<file path="config.mk">
export PLATFORM = asap7
export DESIGN_NAME = cpupem_sequencer
export DESIGN_NICKNAME = d
export VERILOG_FILES = /design/src/rtl/cpupem_pkg.sv /design/src/rtl/cpupem_decode.sv /design/src/rtl/cpupem_sequencer.sv
export SDC_FILE = /design/constraint.sdc
export NUM_CORES = 1
export LEC_CHECK = 0
export BUFFER_PORTS_ARGS = -buffer_cell BUFx2_ASAP7_75t_R
export CORE_ASPECT_RATIO = 1.1
export CORE_MARGIN = 3
export CORE_UTILIZATION = 25
export CORNER = BC
export DETAILED_ROUTE_END_ITERATION = 16
export PLACE_DENSITY = 0.47
export SLEW_MARGIN = 10
export SYNTH_ARGS = -nofsm -noshare
export SYNTH_HDL_FRONTEND = slang
export SYNTH_SLANG_ARGS = --single-unit
</file>
<file path="constraint.sdc">
# times in ps, capacitances in fF
create_clock -name clock -period 430 [get_ports clock]
set_clock_uncertainty 20 [all_clocks]
set_input_delay 129 -clock clock [delete_from_list [all_inputs] [get_ports clock]]
set_output_delay 129 -clock clock [all_outputs]
set_load 3 [all_outputs]
</file>
<file path="src/rtl/cpupem_pkg.sv">
// Shared definitions for the CPUPEM sequencer: default widths, opcode values,
// FSM state encoding and the decode-flag bundle shared with the ALU side.
package cpupem_pkg;

  localparam int ADDR_W_DEF = 4;
  localparam int DATA_W_DEF = 8;

  localparam logic [3:0] OP_NOP   = 4'h0;
  localparam logic [3:0] OP_LOAD  = 4'h1;
  localparam logic [3:0] OP_STORE = 4'h2;
  localparam logic [3:0] OP_ADD   = 4'h3;
  localparam logic [3:0] OP_SUB   = 4'h4;
  localparam logic [3:0] OP_AND   = 4'h5;
  localparam logic [3:0] OP_OR    = 4'h6;
  localparam logic [3:0] OP_XOR   = 4'h7;
  localparam logic [3:0] OP_JMP   = 4'h8;
  localparam logic [3:0] OP_JZ    = 4'h9;
  localparam logic [3:0] OP_JC    = 4'hA;
  localparam logic [3:0] OP_HALT  = 4'hF;

  localparam logic [2:0] ST_IDLE   = 3'd0;
  localparam logic [2:0] ST_FETCH  = 3'd1;
  localparam logic [2:0] ST_DECODE = 3'd2;
  localparam logic [2:0] ST_READ   = 3'd3;
  localparam logic [2:0] ST_EXEC   = 3'd4;
  localparam logic [2:0] ST_WRITE  = 3'd5;
  localparam logic [2:0] ST_HALT   = 3'd6;

  typedef struct packed {
    logic needs_read;
    logic is_store;
    logic is_alu;
    logic is_jump;
    logic is_halt;
  } dec_flags_t;

  // Only the arithmetic ops propagate the ALU carry; logic ops clear it.
  function automatic logic op_sets_carry(input logic [3:0] op);
    return (op == OP_ADD) || (op == OP_SUB);
  endfunction

endpackage

</file>
<file path="src/rtl/cpupem_decode.sv">
// Combinational opcode classifier used by the sequencer's DECODE dispatch.
module cpupem_decode
  import cpupem_pkg::*;
(
  input  logic [3:0] opcode,
  output dec_flags_t flags
);

  // Map each opcode to its dispatch class; reserved opcodes behave as NOP.
  always_comb begin
    flags = '0;
    case (opcode)
      OP_LOAD:                             flags.needs_read = 1'b1;
      OP_ADD, OP_SUB, OP_AND, OP_OR, OP_XOR: begin
        flags.needs_read = 1'b1;
        flags.is_alu     = 1'b1;
      end
      OP_STORE:                            flags.is_store = 1'b1;
      OP_JMP, OP_JZ, OP_JC:                flags.is_jump  = 1'b1;
      OP_HALT:                             flags.is_halt  = 1'b1;
      default:                             flags = '0;
    endcase
  end

endmodule

</file>
<file path="src/rtl/cpupem_sequencer.sv">
// Multi-cycle accumulator CPU sequencer driving an external RAM and ALU,
// with a program loader usable while idle or halted.
module cpupem_sequencer
  import cpupem_pkg::*;
#(
  parameter int ADDR_W = ADDR_W_DEF,
  parameter int DATA_W = DATA_W_DEF
) (
  input  logic              clock,
  input  logic              reset,
  input  logic              start,
  input  logic              ld_we,
  input  logic [ADDR_W-1:0] ld_addr,
  input  logic [DATA_W-1:0] ld_data,
  output logic [ADDR_W-1:0] mem_addr,
  output logic [DATA_W-1:0] mem_wdata,
  output logic              mem_we,
  input  logic [DATA_W-1:0] mem_rdata,
  output logic [DATA_W-1:0] alu_a,
  output logic [DATA_W-1:0] alu_b,
  output logic [3:0]        alu_op,
  input  logic [DATA_W-1:0] alu_result,
  input  logic              alu_carry,
  output logic [DATA_W-1:0] acc,
  output logic [ADDR_W-1:0] pc,
  output logic [DATA_W-1:0] ir,
  output logic              busy,
  output logic              halted,
  output logic [2:0]        dbg_state
);

  logic [2:0]        state_r;
  logic [ADDR_W-1:0] pc_r;
  logic [DATA_W-1:0] acc_r;
  logic [DATA_W-1:0] ir_r;
  logic              zero_r;
  logic              carry_r;

  dec_flags_t        dec_s;
  logic              jump_taken_s;
  logic [ADDR_W-1:0] operand_s;
  logic [3:0]        exec_op_s;

  cpupem_decode u_decode (
    .opcode (mem_rdata[7:4]),
    .flags  (dec_s)
  );

  assign operand_s = ADDR_W'(ir_r[3:0]);
  assign exec_op_s = ir_r[7:4];

  assign alu_a  = acc_r;
  assign alu_b  = mem_rdata;
  assign alu_op = exec_op_s;

  assign acc       = acc_r;
  assign pc        = pc_r;
  assign ir        = ir_r;
  assign dbg_state = state_r;
  assign busy      = (state_r >= ST_FETCH) && (state_r <= ST_WRITE);
  assign halted    = (state_r == ST_HALT);

  // Conditional-branch resolution on the instruction word arriving in DECODE.
  always_comb begin
    jump_taken_s = 1'b0;
    case (mem_rdata[7:4])
      OP_JMP:  jump_taken_s = dec_s.is_jump;
      OP_JZ:   jump_taken_s = dec_s.is_jump && zero_r;
      OP_JC:   jump_taken_s = dec_s.is_jump && carry_r;
      default: jump_taken_s = 1'b0;
    endcase
  end

  // RAM port steering; reset suppresses any write so an aborted STORE never lands.
  always_comb begin
    mem_addr  = {ADDR_W{1'b0}};
    mem_wdata = {DATA_W{1'b0}};
    mem_we    = 1'b0;
    case (state_r)
      ST_IDLE, ST_HALT: begin
        if (ld_we && !reset) begin
          mem_addr  = ld_addr;
          mem_wdata = ld_data;
          mem_we    = 1'b1;
        end else begin
          mem_we    = 1'b0;
        end
      end
      ST_FETCH: mem_addr = pc_r;
      ST_READ:  mem_addr = operand_s;
      ST_WRITE: begin
        mem_addr  = operand_s;
        mem_wdata = acc_r;
        mem_we    = !reset;
      end
      default:  mem_we = 1'b0;
    endcase
  end

  // Architectural state and FSM sequencing.
  always_ff @(posedge clock) begin
    if (reset) begin
      state_r <= ST_IDLE;
      pc_r    <= {ADDR_W{1'b0}};
      acc_r   <= {DATA_W{1'b0}};
      ir_r    <= {DATA_W{1'b0}};
      zero_r  <= 1'b0;
      carry_r <= 1'b0;
    end else begin
      case (state_r)
        ST_IDLE, ST_HALT: begin
          if (start) begin
            pc_r    <= {ADDR_W{1'b0}};
            acc_r   <= {DATA_W{1'b0}};
            zero_r  <= 1'b0;
            carry_r <= 1'b0;
            state_r <= ST_FETCH;
          end else begin
            state_r <= state_r;
          end
        end
        ST_FETCH: state_r <= ST_DECODE;
        ST_DECODE: begin
          ir_r <= mem_rdata;
          if (jump_taken_s) pc_r <= ADDR_W'(mem_rdata[3:0]);
          else              pc_r <= pc_r + ADDR_W'(1'b1);
          if (dec_s.needs_read || dec_s.is_alu) state_r <= ST_READ;
          else if (dec_s.is_store)              state_r <= ST_WRITE;
          else if (dec_s.is_halt)               state_r <= ST_HALT;
          else                                  state_r <= ST_FETCH;
        end
        ST_READ: state_r <= ST_EXEC;
        ST_EXEC: begin
          if (exec_op_s == OP_LOAD) begin
            acc_r  <= mem_rdata;
            zero_r <= (mem_rdata == {DATA_W{1'b0}});
          end else begin
            acc_r   <= alu_result;
            zero_r  <= (alu_result == {DATA_W{1'b0}});
            carry_r <= op_sets_carry(exec_op_s) ? alu_carry : 1'b0;
          end
          state_r <= ST_FETCH;
        end
        ST_WRITE: state_r <= ST_FETCH;
        default:  state_r <= ST_IDLE;
      endcase
    end
  end

endmodule
</file>
==> summary.txt, run 1 <==
Pwr
  • Clk pwr share: 0.194
  • Switching power: around 0.07 mW
  • Switching Fraction: 0.341
  • Power share of the sequential group: 0.487
  • Combinational group share of total power: 0.319
  • VDD IR max: 1450 µV
  • Leakage power: roughly 20 nW
  • Internal Pwr Total: about 0.13 mW
  • Power density over cell area: about 6000 mW/mm²

Floorplan
  • Die Span Y: roughly 17 µm
  • Die area: between 200 and 300 µm²
  • Initial Utilization: 0.258
  • Site Rows: 39
  • Total core area: ~100 µm²
  • Ports: 91
  • Chip Width: 15.8 µm

Clock network
  • CTS buffer count: 3
  • TritonCTS clock tree: done
  • Cts repair resizes: 0
  • Root buf cell: BUFx2
  • Hold buffers post-CTS: 0
  • Clk buf depth: 2
  • Clock sink total: 25
  • Worst-path clk slew: roughly 30 ps
  • Clk Latency, worst-skew pair: 38 ps
  • Post-CTS Setup Inserts: 0
  • H-Tree Depth: 1

Flow run
  • Max_cap viols: 0

Finish
  • Design area: 32.8 µm²
  • Nets@finish: approximately 330
  • Synthesis-to-layout area growth: 24.5%
  • Share of layout cells above drive strength 1: 0.447
  • Ant. Diodes: 0

Yosys
  • Cell Area, Synth: 26.4 µm²
  • Area contributors post-synth: DFFHQNx1 28%, AO21x1 8.6%, NAND2x1 8.6%, BUFx2 7.7%, AO22x1 4.5%
  • Avg Inst Size Synth: about 0.11 µm²
  • Cells after Synth: between 200 and 250
  • Mapped Nets: ~270
  • Sequential area share after synthesis: 0.276
  • Fraction of registers with async set/reset: 0
  • Cell with the most instances after synthesis: BUFx2
  • Top cell type by total area after synthesis: DFFHQNx1
  • Synth warn: 1
  • Yosys top cell area share: 0.276
  • Synth Flop Type: DFFHQNx1
  • Unique masters post-synth: 33
  • Synth Register Bits: 25
  • Top cells by count, synth: 28 x BUFx2, 26 x AO21x1, 26 x NAND2x1

Critical path
  • Launch point of the worst path: reset
  • R2r setup slk: about 210 ps
  • CP endpoint kind: primary output
  • Critical path startpoint category: primary input
  • CP Max Fanout: 13
  • CP required: 281 ps
  • Worst Path Arrival: roughly 240 ps
  • R2R cell count: 5
  • Worst reg2reg startpoint: dbg_state[2]
  • RR Endpoint: dbg_state[1]
  • WS Path Type: primary input to primary output

GRT
  • Grt total ovfl: 0
  • Vias in the first global route: roughly 2200
  • GRT Total Usage: 0.0394
  • Largest net degree at the start of global routing: 17
  • First-pass GRT wire length: approximately 1300 µm

Worst hold path
  • Worst hold start: zero_r
  • Hold endpoint: zero_r
  • Tightest Hold Check Type: register to register
  • Hold-critical path depth: 1

Timing
  • Final setup fails: 0
  • Min Tclk post-route: about 390 ps
  • Tcrit/Tclk final: 0.900
  • Setup TNS: 0 ps
  • RSZ-0062 raised after global routing: no
  • Final hold vios: 0
  • Final slew viol count: 0
  • Slew @ Worst Pin: approximately 84 ps
  • Worst slew margin: 0.737
  • Max Clk Rate: roughly 2600 MHz
  • Fin Hold WS: between 20 and 25 ps

Detailed routing
  • Residual DRC: 0
  • Post-DRT Antenna Nets: 0
  • Iteration-0 DRC Markers: 44
  • 1st-pass router iterations: 4
  • Routed Wire Length: about 890 µm
  • Via count: ~2300
  • Drt via density: between 6 and 7
  • WL per Instance: about 2.4 µm

Place
  • PortBufs: 90
  • Post-DP HPWL: 757 µm
  • GP Congestion: 0.521
  • Dpl cell area: ~33 µm²

Run status
  • Status: finished clean
[worst max-delay path: stages]
cell and delay (ps):
BUFx2 12, INVx1 8, AND4x1 46, AO22x1 22
BUFx2 17
[power by group through the flow]
| stage | clock, mW | sequential (mW) | combinational (mW) |
|---|---|---|---|
| finish | 0.0393 | 0.0987 | 0.0645 |
| global placement | 0 | 0.102 | 0.0657 |
| detailed placement | 0 | 0.102 | 0.0658 |
| CTS | 0.0420 | 0.0987 | 0.0660 |
| global route | 0.0433 | 0.0991 | 0.0685 |
| floorplan | 0 | 0.100 | 0.0492 |
[state kept, by name, indices dropped and copies added, names as in the netlist]
register and cells:
dbg_state 3, acc 8, zero_r 1, ir 8, carry_r 1, pc 4
[cells in the final DEF, fill, tap and decap left out]
| master | instances |
|---|---|
| MAJx2 | 2 |
| OAI21x1 | 1 |
| INVx3 | 1 |
| INVx8 | 1 |
| NAND2x1 | 26 |
| OR2x2 | 2 |
| AO22x1 | 9 |
| OA211x2 | 10 |
| OA21x2 | 5 |
| OR3x1 | 8 |
| INVx1 | 22 |
| OAI22x1 | 4 |
| OR4x1 | 5 |
| NOR2x1 | 9 |
| OR4x2 | 2 |
| BUFx2 | 94 |
| OR3x2 | 1 |
| INVx2 | 4 |
| XNOR2x2 | 2 |
| NAND3x1 | 1 |
| OR5x1 | 1 |
| AND4x1 | 3 |
| AOI21x1 | 8 |
| AOI211x1 | 2 |
| AND3x1 | 9 |
| AO21x1 | 26 |
| AND2x2 | 5 |
| DFFHQNx1 | 25 |
| BUFx3 | 3 |
| AO32x1 | 4 |
[cells by family after synthesis]
logic type / Yosys count / share of synthesized area
buf+inv: 63 / 0.164
xor+xnor: 2 / 0.0122
simple gates: 72 / 0.250
fa+ha+maj: 2 / 0.00995
flops: 25 / 0.276
compound gates: 69 / 0.287
[cell type report]
cell class / instances / area, µm²
fillers: 567 / 69.5
multi-input cells: 145 / 14.8
flip-flops and latches: 25 / 7.29
repair buffers: 93 / 6.82
well taps: 78 / 2.27
inverters: 28 / 1.41
clock buffers: 4 / 0.292
[metrics by stage]
| step | utilization | setup WS, ps | std cells | total power, mW |
|---|---|---|---|---|
| 6_report | 0.321 | 43.1 | 373 | 0.202 |
| 5_1_grt | 0.321 | 37.8 | 373 | 0.211 |
| 4_1_cts | 0.321 | 41.9 | 373 | 0.207 |
| 3_5_place_dp | 0.318 | 41.8 | 369 | 0.168 |
| 3_3_place_gp | 0.318 | 43.0 | 369 | 0.168 |
| 2_1_floorplan | - | 67.7 | 233 | 0.149 |
[metal layers]
layer  GRT usage  vias up  routed length, µm
M7             0        -                  0
M6             0        0                  0
M5        0.0319        0                118
M4        0.0216       72                 97
M3        0.0707      150                370
M2        0.0711     1152                303
M1             -      905                  -
[worst max path at each step]
| stage | endpoint | slack, ps | cells past startpoint |
|---|---|---|---|
| after floorplan | mem_wdata[0] | 68 | 4 |
| after global placement | mem_wdata[6] | 43 | 5 |
| after detailed placement | mem_wdata[4] | 42 | 5 |
| after CTS | mem_wdata[4] | 42 | 5 |
| after global routing | mem_wdata[4] | 38 | 5 |
| final | mem_wdata[4] | 43 | 5 |
Power figures use the tool's default switching activity.
==> run 2, diff against run 1 <==
ABC_AREA = 1   (was unset)
PLACE_DENSITY = 0.46   (was 0.47)
SYNTH_HIERARCHICAL = 1   (was unset)
SYNTH_MINIMUM_KEEP_SIZE = 0   (was unset)
==> run 2 against run 1 <==
  * Die area rose by 8.8%
  * Non-clock buffer count shrank 1
  * Core utilization fell by 0.18 points
  * Worst setup slack got worse by 17 ps
  * Global-route usage is 0.22 points lower
  * Hold slack improved by 5.8 ps
  * Sequential cell count did not move
  * Clock power up 22%
  * Wire length is 2.5% higher
  * Area after synthesis rose by 14%
  * Synthesized cell count up 17%
  * Via count grew 3.0%
  * Critical path type is now register to primary output
==> summary.txt, run 2 <==
Floorplan
  • Initial Utilization: 0.261
  • Site Rows: between 40 and 50
  • Total core area: about 120 µm²
  • Die area: around 290 µm²
  • Ports: 91
  • Chip Width: about 16 µm
  • Die Span Y: 17.5 µm

Clock network
  • Cts repair resizes: 0
  • Post-CTS Setup Inserts: 0
  • Hold buffers post-CTS: 0
  • CTS buffer count: 3
  • Clk buf depth: 2
  • Worst-path clk slew: a little over 20 ps
  • H-Tree Depth: 1
  • TritonCTS clock tree: done
  • Clk Latency, worst-skew pair: a little over 40 ps
  • Clock sink total: 25
  • Root buf cell: BUFx4

Yosys
  • Yosys top cell area share: 0.242
  • Top cells by count, synth: 43 x INVx1, 28 x NAND2x1, 25 x BUFx2, 25 x DFFHQNx1, 24 x AOI21x1
  • Cell Area, Synth: 30.1 µm²
  • Cell with the most instances after synthesis: INVx1
  • Mapped Nets: 305
  • Synth Flop Type: DFFHQNx1
  • Area contributors post-synth: DFFHQNx1 24%, AOI21x1 9.3%, NAND2x1 8.1%, OA21x2 6.8%, INVx1 6.3%
  • Avg Inst Size Synth: around 0.11 µm²
  • Sequential area share after synthesis: 0.242
  • Top cell type by total area after synthesis: DFFHQNx1
  • Unique masters post-synth: 28
  • Synth Register Bits: 25
  • Synth warn: 33
  • Fraction of registers with async set/reset: 0
  • Cells after Synth: around 270

Pwr
  • VDD IR max: around 1400 µV
  • Leakage power: approximately 23 nW
  • Power density over cell area: approximately 6300 mW/mm²

Timing
  • Tcrit/Tclk final: 0.940
  • Slew @ Worst Pin: around 93 ps
  • Setup TNS: 0 ps
  • Worst slew margin: 0.708
  • Final slew viol count: 0
  • Max Clk Rate: about 2500 MHz
  • Min Tclk post-route: 404 ps
  • RSZ-0062 raised after global routing: no
  • Final setup fails: 0
  • Final hold vios: 0

Finish
  • Share of layout cells above drive strength 1: 0.393
  • Ant. Diodes: 0
  • Most frequent cells in the layout: 91 x BUFx2, 43 x INVx1, 28 x NAND2x1
  • Synthesis-to-layout area growth: 22.3%
  • Nets@finish: 370
  • Commonest non-fill, non-tap cell in the layout: BUFx2
  • Non-Filler Instances: between 400 and 500
  • Final Core Density: 0.319

Critical path
  • CP max stage delay: between 50 and 60 ps
  • CP Max Fanout: 14
  • Critical path startpoint category: register
  • Crit-path cells: INVx1, NOR2x2, AND3x1, AO21x1, BUFx2
  • Cell family with the largest share of critical-path delay: buffers and inverters
  • WS Path Type: register to primary output
  • Critical-path top delay cell: DFFHQNx1
  • Worst Path Arrival: approximately 260 ps
  • CP endpoint kind: primary output
  • CP required: approximately 280 ps
  • CP Buf/Inv Count: 2

GRT
  • GRT Total Usage: 0.0372
  • First-pass GRT wire length: around 1300 µm
  • Grt total ovfl: 0
  • Vias in the first global route: about 2300
  • Largest net degree at the start of global routing: 17

Detailed routing
  • Drt via density: 5.61
  • Via count: about 2300
  • Post-DRT Antenna Nets: 0
  • Iteration-0 DRC Markers: 26
  • Residual DRC: 0
  • WL per Instance: 2.18 µm
  • Routed Wire Length: 912 µm
  • 1st-pass router iterations: 4

Place
  • Post-DP HPWL: slightly below 800 µm
  • PortBufs: 90
  • # placed instances: 414
  • GP Congestion: 0.515

Worst hold path
  • Tightest Hold Check Type: register to register

Flow run
  • Max_cap viols: 0

Run status
  • Status: finished clean
## run 2: cell count changes after synthesis, sizes merged, moves of 6 or more
cell,change
OR4,-6
AO21,-6
AOI21,+16
OA21,+15
OAI21,+15
OR3,-9
OA211,-10
AO22,-9
AND3,+6
INV,+19
NOR2,+9
## run 2: logic make-up (layout without fill, tap and decap cells)
family                    Yosys count  in the layout  synth area share
buffers and inverters              79            143             0.166
DFF                                25             25             0.242
xor gates and xnor gates            4              4            0.0213
AOI/OAI and AO/OA                  85             85             0.306
and+or+nand+nor                    79             79             0.265
## run 2: area by class of cell
type | count | area, µm²
Fill cell | 631 | 78.6
Timing Repair Buffer | 92 | 6.74
Sequential cell | 25 | 7.29
Multi-Input combinational cell | 168 | 17.8
Clock buffer | 4 | 0.379
Tap cell | 82 | 2.39
Inverter | 47 | 2.20
## run 2: where the power goes
group | total, mW | internal, mW | switching (mW)
clock | 0.0480 | 0.0199 | 0.0281
sequential | 0.0981 | 0.0938 | 0.00428
combinational | 0.0861 | 0.0324 | 0.0537
## run 2: stage by stage
| stage | power [mW] | instance area, µm² | hold WS, ps | setup slack, ps |
|---|---|---|---|---|
| after floorplan | 0.169 | 30.1 | 26.3 | 61.3 |
| after global placement | 0.190 | 36.4 | 29.2 | 45.0 |
| after detailed placement | 0.190 | 36.4 | 29.0 | 43.8 |
| after CTS | 0.236 | 36.8 | 29.4 | 22.9 |
| after global routing | 0.240 | 36.8 | 31.5 | 12.1 |
| final | 0.232 | 36.8 | 29.3 | 25.9 |
## run 2: routing by layer
layer | vias to the layer above | track usage | wire length (µm)
M7 | - | 0 | 0
M6 | 0 | 0 | 0
M5 | 0 | 0.0207 | 83
M4 | 54 | 0.0248 | 116
M3 | 111 | 0.0671 | 378
M2 | 1200 | 0.0713 | 333
M1 | 982 | - | -
## run 2: worst min-delay path: stages, from the launching register on
cell	delay, ps
DFFHQNx1	42
INVx1	8
OAI21x1	6
AOI21x1	6
## run 2: worst paths after layout
kind                     start      endpoint  slack (ps)  depth (start not counted)
hold reg to reg        carry_r       carry_r          29                          3
setup reg to reg  dbg_state[0]       carry_r         196                          5
setup / recovery  dbg_state[0]  mem_wdata[4]          26                          5
hold / removal         carry_r       carry_r          29                          3
